$ cat config.mk
export PLATFORM = asap7
export DESIGN_NAME = mem_arbiter
export DESIGN_NICKNAME = d
export VERILOG_FILES = /design/src/rtl/mem_arbiter.sv
export SDC_FILE = /design/constraint.sdc
export NUM_CORES = 1
export LEC_CHECK = 0
export ABC_AREA = 0
export BUFFER_PORTS_ARGS = -buffer_cell BUFx2_ASAP7_75t_R
export CORE_UTILIZATION = 43
export CORNER = WC
export CTS_BUF_LIST = BUFx4_ASAP7_75t_R BUFx8_ASAP7_75t_R
export CTS_CLUSTER_DIAMETER = 10
export CTS_CLUSTER_SIZE = 30
export DETAILED_ROUTE_END_ITERATION = 7
export PLACE_DENSITY = 0.84
export SYNTH_ARGS = -nofsm -noshare
export SYNTH_HDL_FRONTEND = slang
export SYNTH_SLANG_ARGS = --single-unit
export TNS_END_PERCENT = 1
$ cat constraint.sdc
# times in ps, capacitances in fF
create_clock -name clk -period 480 [get_ports clk]
set_input_delay 24 -clock clk [delete_from_list [all_inputs] [get_ports clk]]
set_output_delay 24 -clock clk [all_outputs]
set_load 2 [all_outputs]
$ cat src/rtl/mem_arbiter.sv
// Two-port round-robin memory arbiter with a registered command stage.
// Read responses are routed back by a tag pipe that matches memory latency.
module mem_arbiter #(
    parameter int RDLAT = 1
) (
    input  logic        clk,
    input  logic        rst,
    input  logic        req0,
    input  logic        req1,
    input  logic        we0,
    input  logic        we1,
    input  logic [31:0] adr0,
    input  logic [31:0] adr1,
    input  logic [31:0] wdata0,
    input  logic [31:0] wdata1,
    output logic        gnt0,
    output logic        gnt1,
    output logic        rvalid0,
    output logic        rvalid1,
    output logic [31:0] rdata0,
    output logic [31:0] rdata1,
    input  logic        freeze,
    output logic        m_en,
    output logic        m_we,
    output logic [31:0] m_adr,
    output logic [31:0] m_wdata,
    input  logic [31:0] m_rdata
);

    // last_q doubles as the owner of the command currently in m_* regs
    logic             last_q, last_d;
    logic             m_en_q, m_en_d;
    logic             m_we_q, m_we_d;
    logic [31:0]      m_adr_q, m_adr_d;
    logic [31:0]      m_wdata_q, m_wdata_d;
    logic [RDLAT-1:0] tag_v_q, tag_v_d;
    logic [RDLAT-1:0] tag_o_q, tag_o_d;
    logic             gnt0_c, gnt1_c;

    // Round-robin pick: on contention the port not granted last wins
    always_comb begin
        gnt0_c = 1'b0;
        gnt1_c = 1'b0;
        if (!rst && !freeze) begin
            if (req0 && req1) begin
                if (last_q) gnt0_c = 1'b1;
                else        gnt1_c = 1'b1;
            end else if (req0) begin
                gnt0_c = 1'b1;
            end else if (req1) begin
                gnt1_c = 1'b1;
            end
        end
    end

    // Next command register contents and pointer update
    always_comb begin
        last_d    = last_q;
        m_en_d    = 1'b0;
        m_we_d    = 1'b0;
        m_adr_d   = m_adr_q;
        m_wdata_d = m_wdata_q;
        if (gnt0_c) begin
            last_d    = 1'b0;
            m_en_d    = 1'b1;
            m_we_d    = we0;
            m_adr_d   = adr0;
            m_wdata_d = wdata0;
        end else if (gnt1_c) begin
            last_d    = 1'b1;
            m_en_d    = 1'b1;
            m_we_d    = we1;
            m_adr_d   = adr1;
            m_wdata_d = wdata1;
        end
    end

    // Tag pipe: a read enters when its command is on the memory bus
    always_comb begin
        tag_v_d    = '0;
        tag_o_d    = '0;
        tag_v_d[0] = m_en_q && !m_we_q;
        tag_o_d[0] = last_q;
        for (int i = 1; i < RDLAT; i++) begin
            tag_v_d[i] = tag_v_q[i-1];
            tag_o_d[i] = tag_o_q[i-1];
        end
    end

    // State registers; reset drops in-flight reads and favours port 0
    always_ff @(posedge clk or posedge rst) begin
        if (rst) begin
            last_q    <= 1'b1;
            m_en_q    <= 1'b0;
            m_we_q    <= 1'b0;
            m_adr_q   <= '0;
            m_wdata_q <= '0;
            tag_v_q   <= '0;
            tag_o_q   <= '0;
        end else begin
            last_q    <= last_d;
            m_en_q    <= m_en_d;
            m_we_q    <= m_we_d;
            m_adr_q   <= m_adr_d;
            m_wdata_q <= m_wdata_d;
            tag_v_q   <= tag_v_d;
            tag_o_q   <= tag_o_d;
        end
    end

    assign gnt0    = gnt0_c;
    assign gnt1    = gnt1_c;
    assign m_en    = m_en_q;
    assign m_we    = m_we_q;
    assign m_adr   = m_adr_q;
    assign m_wdata = m_wdata_q;
    assign rvalid0 = tag_v_q[RDLAT-1] && !tag_o_q[RDLAT-1];
    assign rvalid1 = tag_v_q[RDLAT-1] &&  tag_o_q[RDLAT-1];
    assign rdata0  = m_rdata;
    assign rdata1  = m_rdata;

endmodule

After elaboration in Yosys (flattened, before gate mapping)
Cells that the tools add are included.
Storage, ports and cells
  flip-flop bits (word level): 69
  input bits: 167
  output and inout bits: 134
  word-level logic and storage cells: 36
Operators by class
  mux-type cells: 19
  reduce and logical (&&, ||, !) cells: 10
Operators by type and width (count)
  $mux 32: 4
  $mux 1: 15
  $logic_and 1x1->1: 5
  $logic_not 1->1: 4
  $reduce_bool 2->1: 1

Depth between registers and ports, before layout
Gate-level depths: netlist of run 1.
  depth after elaboration: 6
  depth in mapped cells: 5
  depth with buffers taken out: 3

Least setup slack after synthesis of run 1
Ideal clock, no wire load.
  kind: register to register
  from: register last_q
  to: register m_adr_q[17], in the netlist m_adr[17]
  library setup time: 13.8 ps
  arrival: 294.7 ps
  path slack: 171.5 ps
  stages on the path, launching flop included: 6
  path buffers: 2
  clock period less this slack: 308.5 ps
  cell sequence: DFFASRHQNx1 INVx2 OA211x2 BUFx6f BUFx4f AO222x2
Between the ends
  word-level cells in the longest chain between the ends: 4
  elaborated cells between the ends (all ways): 8
  those cells by class: 7 x mux; 1 x reduce/logical
Ends and longest elaborated chain
  start: declaration: line 31  | logic last_q, last_d;
  start signal: assignment: line 101  | last_q <= last_d;
  $mux 1: line 46  | if (last_q) gnt0_c = 1'b1;
  $mux 1: line 45  | if (req0 && req1) begin
  $mux 1: line 44  | if (!rst && !freeze) begin
  $mux 32 / $reduce_bool 2->1 (equally long branches)
  end signal: assignment: line 104  | m_adr_q <= m_adr_d;
  end: declaration: line 34  | logic [31:0] m_adr_q, m_adr_d;
Several ways; a longest one is shown, not always the timed one.
A chain may end at the register's enable or synchronous reset.

Worst setup path in the final report of run 1
  from: register last_q
  to: output gnt0
Between the ends
  word-level cells in the longest chain between the ends: 3
Ends and longest elaborated chain
  $mux 1: line 46
  $mux 1: line 45
  $mux 1: line 44
  end: declaration: line 16  | output logic gnt0,
Every way passes these cells.

==> results.toml, run 1 <==
[grt]
grt_use_total_pct = 10.24
grt-ovfl-total = 0
grt_pass1_vias = 4363
grt_pass1_wl_um = 2115
grt_max_degree = 67

[floorplan]
core_region_area_um2 = 111.5
start_util_pct = 43.67
std_cell_rows = 39
die_h_um = 12.64
io_pins = 301
die_area_um2 = 159.7
die_x_um = 12.64

[clocking]
cts_tree = "built"
clkSlewWorstSetupHoldPaths_ps = 30
cts_repair_resize_count = 0
clock_path_buffers = 2
root_buffer = "BUFx4"
postCtsSetupBuffers = 0
clock-sinks = 69
htree_levels = 3
cts_buffers = 9
clk_latency_ps = 88
hold_buffers = 120

[power]
powerDensity_nw_per_um2 = 4973
p_int_w = 0.0002818
leakagePower_nw = 808.5
clkPwrFrac_pct = 18.4
seqPwrFrac_pct = 37.5
combPwrFrac_pct = 44.1
ir_worst_vdd_mv = 3.529
switchingPower_w = 0.0001253
switching_share_pct = 30.72

[worst_setup_path]
cp_max_fo = 27
reg2regPathDepth = 5
crit_slowest_cell = "DFFASRHQNx1"
reg2reg_slack_ps = 75
worstPathArrival_ps = 432
crit_required_ps = 456
crit_path_end_kind = "output pin"
slowest_delay_ps = 107
cp_top_family = "buffers and inverters"
critical_path_class = "flip-flop to output pin"
crit_path_start_kind = "flip-flop"
crit-reg2reg-launch = "last_q$_DFFE_PP1P_"
r2r-end = "m_adr[11]$_DFFE_PP0P_"
worstPathCellList = "INVx2 > OA211x2 > BUFx6f > BUFx2"
cp_num_buf_inv = 3

[synthesis]
synth-async-reset-ratio_pct = 100.0
ys_warn_count = 1
ys_seq_area_share_pct = 53.74
synth.most_common_cell = "BUFx2"
syn-cell-area_um2 = 48.67
synth-main-ff-cell = "DFFASRHQNx1"
synth.area.top_cells = "DFFASRHQNx1 (54%), AO222x2 (23%), BUFx2 (11%)"
ys_ff_latch = 69
synth_common_cells = "BUFx2 (75), INVx1 (71), DFFASRHQNx1 (69), AO222x2 (64), BUFx6f (6)"
postSynthAreaPerCell_um2 = 0.1612
syn_inst = 302
synth_top_area_share_pct = 53.74
yosysTopAreaCell = "DFFASRHQNx1"
synth.distinct_cells = 18

[outcome]
status = "finished with violations"
violations = "hold timing"

[timing]
relSlewSlack_pct = 26.08
rsz0062_at_grt = "false"
tns_ps = 0
hold_ws_ps = -0.8250
finalCritPeriodShare_pct = 94.92
hold_violations = 6
setup_ws_ps = 24.40
fin_worst_skew_ps = 5.483
fmax_ghz = 2.195
worstMarginPinSlew_ps = 236.6
finalCriticalPeriod_ps = 455.6
setup_viol = 0
slew_viol_final = 0

[placement]
dpl.hpwl_um = 929.2
dp_slack_ps = 113.5
io_buffers = 204
place.gp.congestion = 0.5507

[detailed_routing]
drt_wl_total_um = 1687
drt.antenna.violating_nets = 0
post_drt_wl_per_cell_um = 2.018
via_count = 5233
via_per_inst = 6.260
first_pass_iters = 4
drc = 0
first_iter_violations = 125

[layout]
syn_to_final_growth_pct = 68.54
finalNetCount = 924
antenna_cells = 0
drive_gt1_share_pct = 71.77
nFillCells = 429

[run]
cap_viol_max_count = 0

[worst_hold_path]
min_path_type = "input pin to asynchronous set/reset pin"
[per-stage QoR]
stage | total power (W) | instances | utilization, % | instance area (µm²)
final | 0.0004080 | 836 | 73.60 | 82.03
after global routing | 0.0004210 | 836 | 73.60 | 82.03
after CTS | 0.0003812 | 705 | 65.03 | 72.48
after detailed placement | 0.0002839 | 573 | 56.08 | 62.50
after global placement | 0.0002819 | 573 | 56.08 | 62.50
after floorplan | 0.0002450 | 370 | - | 51.64
[how the worst max path moves through the flow]
stage | from | to | slack, ps | cells after the start
final | last_q$_DFFE_PP1P_ | gnt0 | 24 | 4
after global routing | last_q$_DFFE_PP1P_ | gnt0 | 7 | 4
after CTS | last_q$_DFFE_PP1P_ | gnt0 | 31 | 4
after detailed placement | last_q$_DFFE_PP1P_ | m_wdata[25]$_DFFE_PP0P_ | 114 | 4
after global placement | last_q$_DFFE_PP1P_ | m_wdata[25]$_DFFE_PP0P_ | 116 | 4
after floorplan | rst | last_q$_DFFE_PP1P_ | 34 | 1
[placed cells by master (no fill, tap or decap), types with 2 or more instances in the layout]
cell / count
BUFx4: 12
AO222x2: 64
TIEHIx1: 69
AND2x2: 2
BUFx6f: 2
OA211x2: 2
BUFx2: 457
INVx1: 70
DFFASRHQNx1: 69
[registers in the layout, summed over array words and instances, names as in the netlist]
signal   count
tag_v_q      1
last_q       1
m_adr       32
m_we         1
tag_o_q      1
m_wdata     32
m_en         1
[per-layer routing]
layer	routed length (µm)	GRT usage, %	up-vias
M5	130	5.989	26
M3	865	20.04	534
M6	4	0.4678	0
M1	-	-	1853
M7	0	0	-
M4	216	4.119	196
M2	470	20.25	2624
[cell families (layout without fill, tap and decap cells)]
family,Yosys count,count (layout),share of synthesized area (%)
buf+inv,157,545,20.79
compound gates,69,69,24.18
flops,69,69,53.74
simple gates,6,6,1.198
other cells,1,69,0.08987
[area by class of cell]
| cell class | count | area, µm² | area share [%] |
|---|---|---|---|
| timing repair buffer | 461 | 33.81 | 41.22 |
| sequential | 69 | 26.16 | 31.89 |
| multi-input combinational | 75 | 12.35 | 15.06 |
| inverter | 72 | 3.193 | 3.893 |
| tie | 69 | 3.018 | 3.679 |
| tap | 78 | 2.274 | 2.773 |
| clock buffer | 12 | 1.225 | 1.493 |
[worst register-to-register path: stages, from the launching register on]
cell and delay (ps):
DFFASRHQNx1 107, INVx2 23, OA211x2 89, BUFx6f 71, AO222x2 59, BUFx2 28
[power groups by stage]
stage               sequential, W  combinational, W  clock (W)
CTS                      0.000153          0.000153  0.0000759
detailed placement       0.000155          0.000129          0
global route             0.000154          0.000187  0.0000799
floorplan                0.000154         0.0000905          0
global placement         0.000155          0.000127          0
finish                   0.000153          0.000180  0.0000749
Power figures use the tool's default switching activity.
==> run 2, diff against run 1 <==
--- a/config.mk
+++ b/config.mk
@@ -5,15 +5,16 @@
 export SDC_FILE = /design/constraint.sdc
 export NUM_CORES = 1
 export LEC_CHECK = 0
-export ABC_AREA = 0
+export ABC_AREA = 1
 export BUFFER_PORTS_ARGS = -buffer_cell BUFx2_ASAP7_75t_R
-export CORE_UTILIZATION = 43
+export CORE_MARGIN = 1
+export CORE_UTILIZATION = 50
 export CORNER = WC
 export CTS_BUF_LIST = BUFx4_ASAP7_75t_R BUFx8_ASAP7_75t_R
 export CTS_CLUSTER_DIAMETER = 10
 export CTS_CLUSTER_SIZE = 30
 export DETAILED_ROUTE_END_ITERATION = 7
-export PLACE_DENSITY = 0.84
+export PLACE_DENSITY = 0.83
 export SYNTH_ARGS = -nofsm -noshare
 export SYNTH_HDL_FRONTEND = slang
 export SYNTH_SLANG_ARGS = --single-unit
==> results.toml, run 2 <==
[timing]
worstMarginPinSlew_ps = 249.7
finalCritPeriodShare_pct = 96.00
hold_violations = 0
fmax_ghz = 2.170
fin_worst_skew_ps = 4.952
finalCriticalPeriod_ps = 460.8
setup_viol = 0
tns_ps = 0
relSlewSlack_pct = 21.96
slew_viol_final = 0
rsz0062_at_grt = "false"

[grt]
grt_pass1_vias = 6298
grt-ovfl-total = 0
grt_use_total_pct = 9.588
grt_pass1_wl_um = 2859
grt_max_degree = 50

[detailed_routing]
via_count = 6420
post_drt_wl_per_cell_um = 1.497
via_per_inst = 5.368
drc = 0
drt_wl_total_um = 1790
first_iter_violations = 110
drt.antenna.violating_nets = 0
first_pass_iters = 4

[synthesis]
synth-main-ff-cell = "DFFASRHQNx1"
ys_ff_latch = 69
synth.most_common_cell = "INVx1"
syn_inst = 768
synth.distinct_cells = 19
ys_seq_area_share_pct = 29.72
yosysTopAreaCell = "DFFASRHQNx1"
ys_warn_count = 1
syn-cell-area_um2 = 88.02
synth_top_area_share_pct = 29.72
synth.area.top_cells = "DFFASRHQNx1 (30%), NOR2x1 (13%), NOR3x1 (12%)"
synth_common_cells = "INVx1 (201), NOR2x1 (131), NAND2x1 (92), DFFASRHQNx1 (69), BUFx2 (68)"
synth-async-reset-ratio_pct = 100.0
postSynthAreaPerCell_um2 = 0.1146

[power]
leakagePower_nw = 1047
powerDensity_nw_per_um2 = 4190
ir_worst_vdd_mv = 1.659

[placement]
place.gp.congestion = 0.5672
placed_cell_area_um2 = 98.87
io_buffers = 204
dpl.hpwl_um = 1258

[clocking]
cts_repair_resize_count = 0
clock-sinks = 69
clock_path_buffers = 2
htree_levels = 3
clkSlewWorstSetupHoldPaths_ps = 34
hold_buffers = 133
root_buffer = "BUFx4"
postCtsSetupBuffers = 0
cts_buffers = 9
cts_tree = "built"
clk_latency_ps = 90

[floorplan]
die_x_um = 15.27
std_cell_rows = 48
io_pins = 301
die_area_um2 = 233.1
die_h_um = 15.27
core_region_area_um2 = 171.5
start_util_pct = 51.33

[worst_setup_path]
crit_path_start_kind = "flip-flop"
worstPathArrival_ps = 437
crit_path_end_kind = "output pin"
cp_max_fo = 49
crit_required_ps = 456
critical_path_class = "flip-flop to output pin"
reg2regPathDepth = 7

[layout]
syn_to_final_growth_pct = 25.11
multi_input_area_um2 = 41.67
finalNetCount = 1264
design_area_um2 = 110.1
final_common_cell = "BUFx2"
ff_latch_area_um2 = 26.16
antenna_cells = 0
drive_gt1_share_pct = 42.82
nFillCells = 847
final_cell_mix = "BUFx2 (339), INVx1 (199), NOR2x1 (131)"

[worst_hold_path]
min_path_type = "input pin to asynchronous set/reset pin"

[run]
cap_viol_max_count = 0

[outcome]
status = "finished clean"
==> run 2: worst max-delay path: stages, from the launching register on <==
cell and delay, ps:
DFFASRHQNx1 95, INVx3 21, OAI21x1 28, OR2x2 39
BUFx6f 76, INVx1 32, BUFx2 41
==> run 2: stage by stage <==
stage	hold WS (ps)	std cells	power, W	setup WS, ps	util, %
after detailed placement	48.06	1048	0.0003468	84.09	57.66
after CTS	1.450	1195	0.0004630	18.08	64.18
after global placement	48.06	1048	0.0003449	86.99	57.66
final	10.53	1196	0.0004615	19.22	64.23
after global routing	9.572	1196	0.0004801	0.3220	64.23
after floorplan	28.59	836	0.0003150	33.84	-
==> run 2: report_power, final <==
group          switching [W]  total (W)  internal, W
logic               0.000115   0.000224     0.000108
clock network      0.0000448  0.0000858    0.0000410
registers         0.00000714   0.000151     0.000144
total               0.000167   0.000461     0.000293
==> run 2: kinds of logic after synthesis <==
kind of cell / after synthesis / synth area share, %
other: 1 / 0.04969
DFF: 69 / 29.72
and+or+nand+nor: 392 / 46.84
buffers and inverters: 302 / 22.89
AOI/OAI and AO/OA: 4 / 0.4969
==> run 2: per-layer routing <==
metal / vias to the layer above / wire length (µm) / part of all wire [%] / GRT usage, %
M2: 3126 / 574 / 32 / 19.71
M6: 0 / 8 / 0.45 / 0.4699
M1: 2660 / - / - / -
M3: 420 / 835 / 47 / 18.79
M7: - / 0 / 0 / 0
M5: 39 / 135 / 7.5 / 4.450
M4: 175 / 235 / 13 / 3.916
==> run 2: worst paths after layout <==
kind                               startpoint                       to  slack, ps
max reg2reg                last_q$_DFFE_PP1P_    m_adr[28]$_DFFE_PP0P_         50
min                                       rst  m_wdata[22]$_DFFE_PP0P_         11
min in group clk                         req0       last_q$_DFFE_PP1P_         13
min reg2reg                last_q$_DFFE_PP1P_        tag_o_q$_DFF_PP0_         82
max in group asynchronous                 rst     m_adr[6]$_DFFE_PP0P_        330
max                        last_q$_DFFE_PP1P_                     gnt0         19
==> run 2: area by class of cell <==
| cell class | count | area share [%] |
|---|---|---|
| inverter | 202 | 8.116 |
| tap | 96 | 2.542 |
| timing repair buffer | 350 | 23.66 |
| clock inverter | 2 | 0.1059 |
| multi-input combinational | 396 | 37.84 |
| clock buffer | 12 | 1.245 |
| tie | 69 | 2.741 |
| sequential | 69 | 23.75 |
==> run 3, diff against run 2 <==
--- a/config.mk
+++ b/config.mk
@@ -6,7 +6,7 @@
 export NUM_CORES = 1
 export LEC_CHECK = 0
 export ABC_AREA = 1
-export BUFFER_PORTS_ARGS = -buffer_cell BUFx2_ASAP7_75t_R
+export BUFFER_PORTS_ARGS = -buffer_cell BUFx4_ASAP7_75t_R
 export CORE_MARGIN = 1
 export CORE_UTILIZATION = 50
 export CORNER = WC
==> results.toml, run 3 (synthesized netlist as in run 2, its figures left out) <==
[layout]
drive_gt1_share_pct = 38.81
finalNetCount = 1190
final_common_cell = "BUFx4"
nFillCells = 911
fin_util_pct = 64.54
ff_latch_area_um2 = 26.16
syn_to_final_growth_pct = 25.73
multi_input_area_um2 = 41.67
final_cells = 1124
antenna_cells = 0
final_cell_mix = "BUFx4 (214), INVx1 (199), NOR2x1 (131)"

[floorplan]
io_pins = 301
core_region_area_um2 = 171.5
die_h_um = 15.27
start_util_pct = 51.33
die_area_um2 = 233.1
die_x_um = 15.27
std_cell_rows = 48

[run]
cap_viol_max_count = 0

[timing]
setup_ws_ps = 28.39
tns_ps = 0
worstMarginPinSlew_ps = 220.8
fin_worst_skew_ps = 4.664
rsz0062_at_grt = "false"
slew_viol_final = 0
fmax_ghz = 2.214
hold_violations = 0
finalCritPeriodShare_pct = 94.08
finalCriticalPeriod_ps = 451.6
relSlewSlack_pct = 30.99
setup_viol = 0

[worst_setup_path]
crit_slowest_cell = "DFFASRHQNx1"
slowest_delay_ps = 96
cp_num_buf_inv = 4
crit_path_start_kind = "flip-flop"
crit_required_ps = 456
cp_top_family = "buffers and inverters"
crit_path_end_kind = "output pin"
critical_path_class = "flip-flop to output pin"
cp.depth = 6
worstPathArrival_ps = 428
reg2regPathDepth = 7
cp_max_fo = 39
worstPathCellList = "INVx3 > OAI21x1 > OR2x2 > BUFx6f > INVx1 > BUFx4"

[power]
ir_worst_vdd_mv = 1.398
powerDensity_nw_per_um2 = 4217
leakagePower_nw = 1126

[grt]
grt_use_total_pct = 9.311
grt_pass1_vias = 6106
grt-ovfl-total = 0
grt_max_degree = 73
grt_pass1_wl_um = 2769

[detailed_routing]
drt_wl_total_um = 1719
via_count = 5984
first_pass_iters = 4
drc = 0
via_per_inst = 5.324
post_drt_wl_per_cell_um = 1.529
drt.antenna.violating_nets = 0
first_iter_violations = 63

[clocking]
cts_tree = "built"
clock-sinks = 69
cts_buffers = 9
clk_latency_ps = 89
root_buffer = "BUFx4"
htree_levels = 3
clock_path_buffers = 2
clkSlewWorstSetupHoldPaths_ps = 34

[placement]
dpl.hpwl_um = 1261
dp_cells = 1044
dp_slack_ps = 94.74
place.gp.congestion = 0.5464
io_buffers = 204

[outcome]
status = "finished clean"

[worst_hold_path]
hold_depth = 5
min_path_type = "input pin to flip-flop"
## run 3: changes by cell type in the layout (fill, tap and decap cells not counted)
cell,before,now
BUFx4,10,214
BUFx3,4,2
BUFx5,1,3
INVx3,2,4
BUFx2,339,64
BUFx6f,6,3
## run 3: worst register-to-register path: stages (launching register included)
cell         delay [ps]
DFFASRHQNx1          96
INVx3                21
OAI21x1              27
BUFx3               112
NOR3x1               68
NOR2x1               26
NAND2x1              16
BUFx2                29
## run 3: power breakdown
group          switching, W  internal [W]  leakage (nW)  total [W]
Combinational      0.000109      0.000116           935   0.000226
Clock             0.0000471     0.0000423          26.6  0.0000894
Sequential       0.00000713      0.000144           164   0.000151
Total              0.000163      0.000302          1130   0.000467
## run 3: worst paths after layout
check	startpoint	endpoint	slack, ps
worst min register to register	last_q$_DFFE_PP1P_	tag_o_q$_DFF_PP0_	82
max in group asynchronous	rst	m_wdata[13]$_DFFE_PP0P_	317
worst max-delay path	last_q$_DFFE_PP1P_	gnt0	28
worst max register to register	last_q$_DFFE_PP1P_	m_adr[0]$_DFFE_PP0P_	81
min in group asynchronous	rst	m_wdata[21]$_DFFE_PP0P_	4
worst min-delay path	wdata0[7]	m_wdata[7]$_DFFE_PP0P_	3
## run 3: final cells by class
type	instances	share of cell area, %
multi-input cells	396	37.65
repair buffers	276	23.90
flip-flops and latches	69	23.64
inverters	202	8.076
tie cells	69	2.727
well taps	96	2.530
clock buffers	12	1.238
clock inverters	4	0.2372
## run 3: timing repair
item / 4_1_cts / 5_1_grt
hold buffers: 45 / 19
setup endpoints to repair: 0 / 1
setup buffers: 0 / 0
hold endpoints to repair: 58 / 16
gates resized for setup: 0 / 1
## run 3: per-stage QoR
| stage | total power [W] | hold WS [ps] | instance area (µm²) |
|---|---|---|---|
| 5_1_grt | 0.0004863 | 0.01123 | 110.7 |
| 3_5_place_dp | 0.0003701 | 48.06 | 104.3 |
| 6_report | 0.0004666 | 3.445 | 110.7 |
| 4_1_cts | 0.0004676 | 0.01481 | 109.2 |
| 3_3_place_gp | 0.0003682 | 48.06 | 104.3 |
| 2_1_floorplan | 0.0003150 | 28.59 | 90.99 |
## run 3: layer usage
layer  track usage, %  part of all wire [%]  wire (µm)  up-vias
M1                  -                     -          -     2514
M2              18.96                    33        562     2898
M3              18.26                    46        787      361
M4              3.727                    13        220      172
M5              4.593                   8.1        140       39
M6             0.4699                  0.47          8        0
M7                  0                     0          0        -
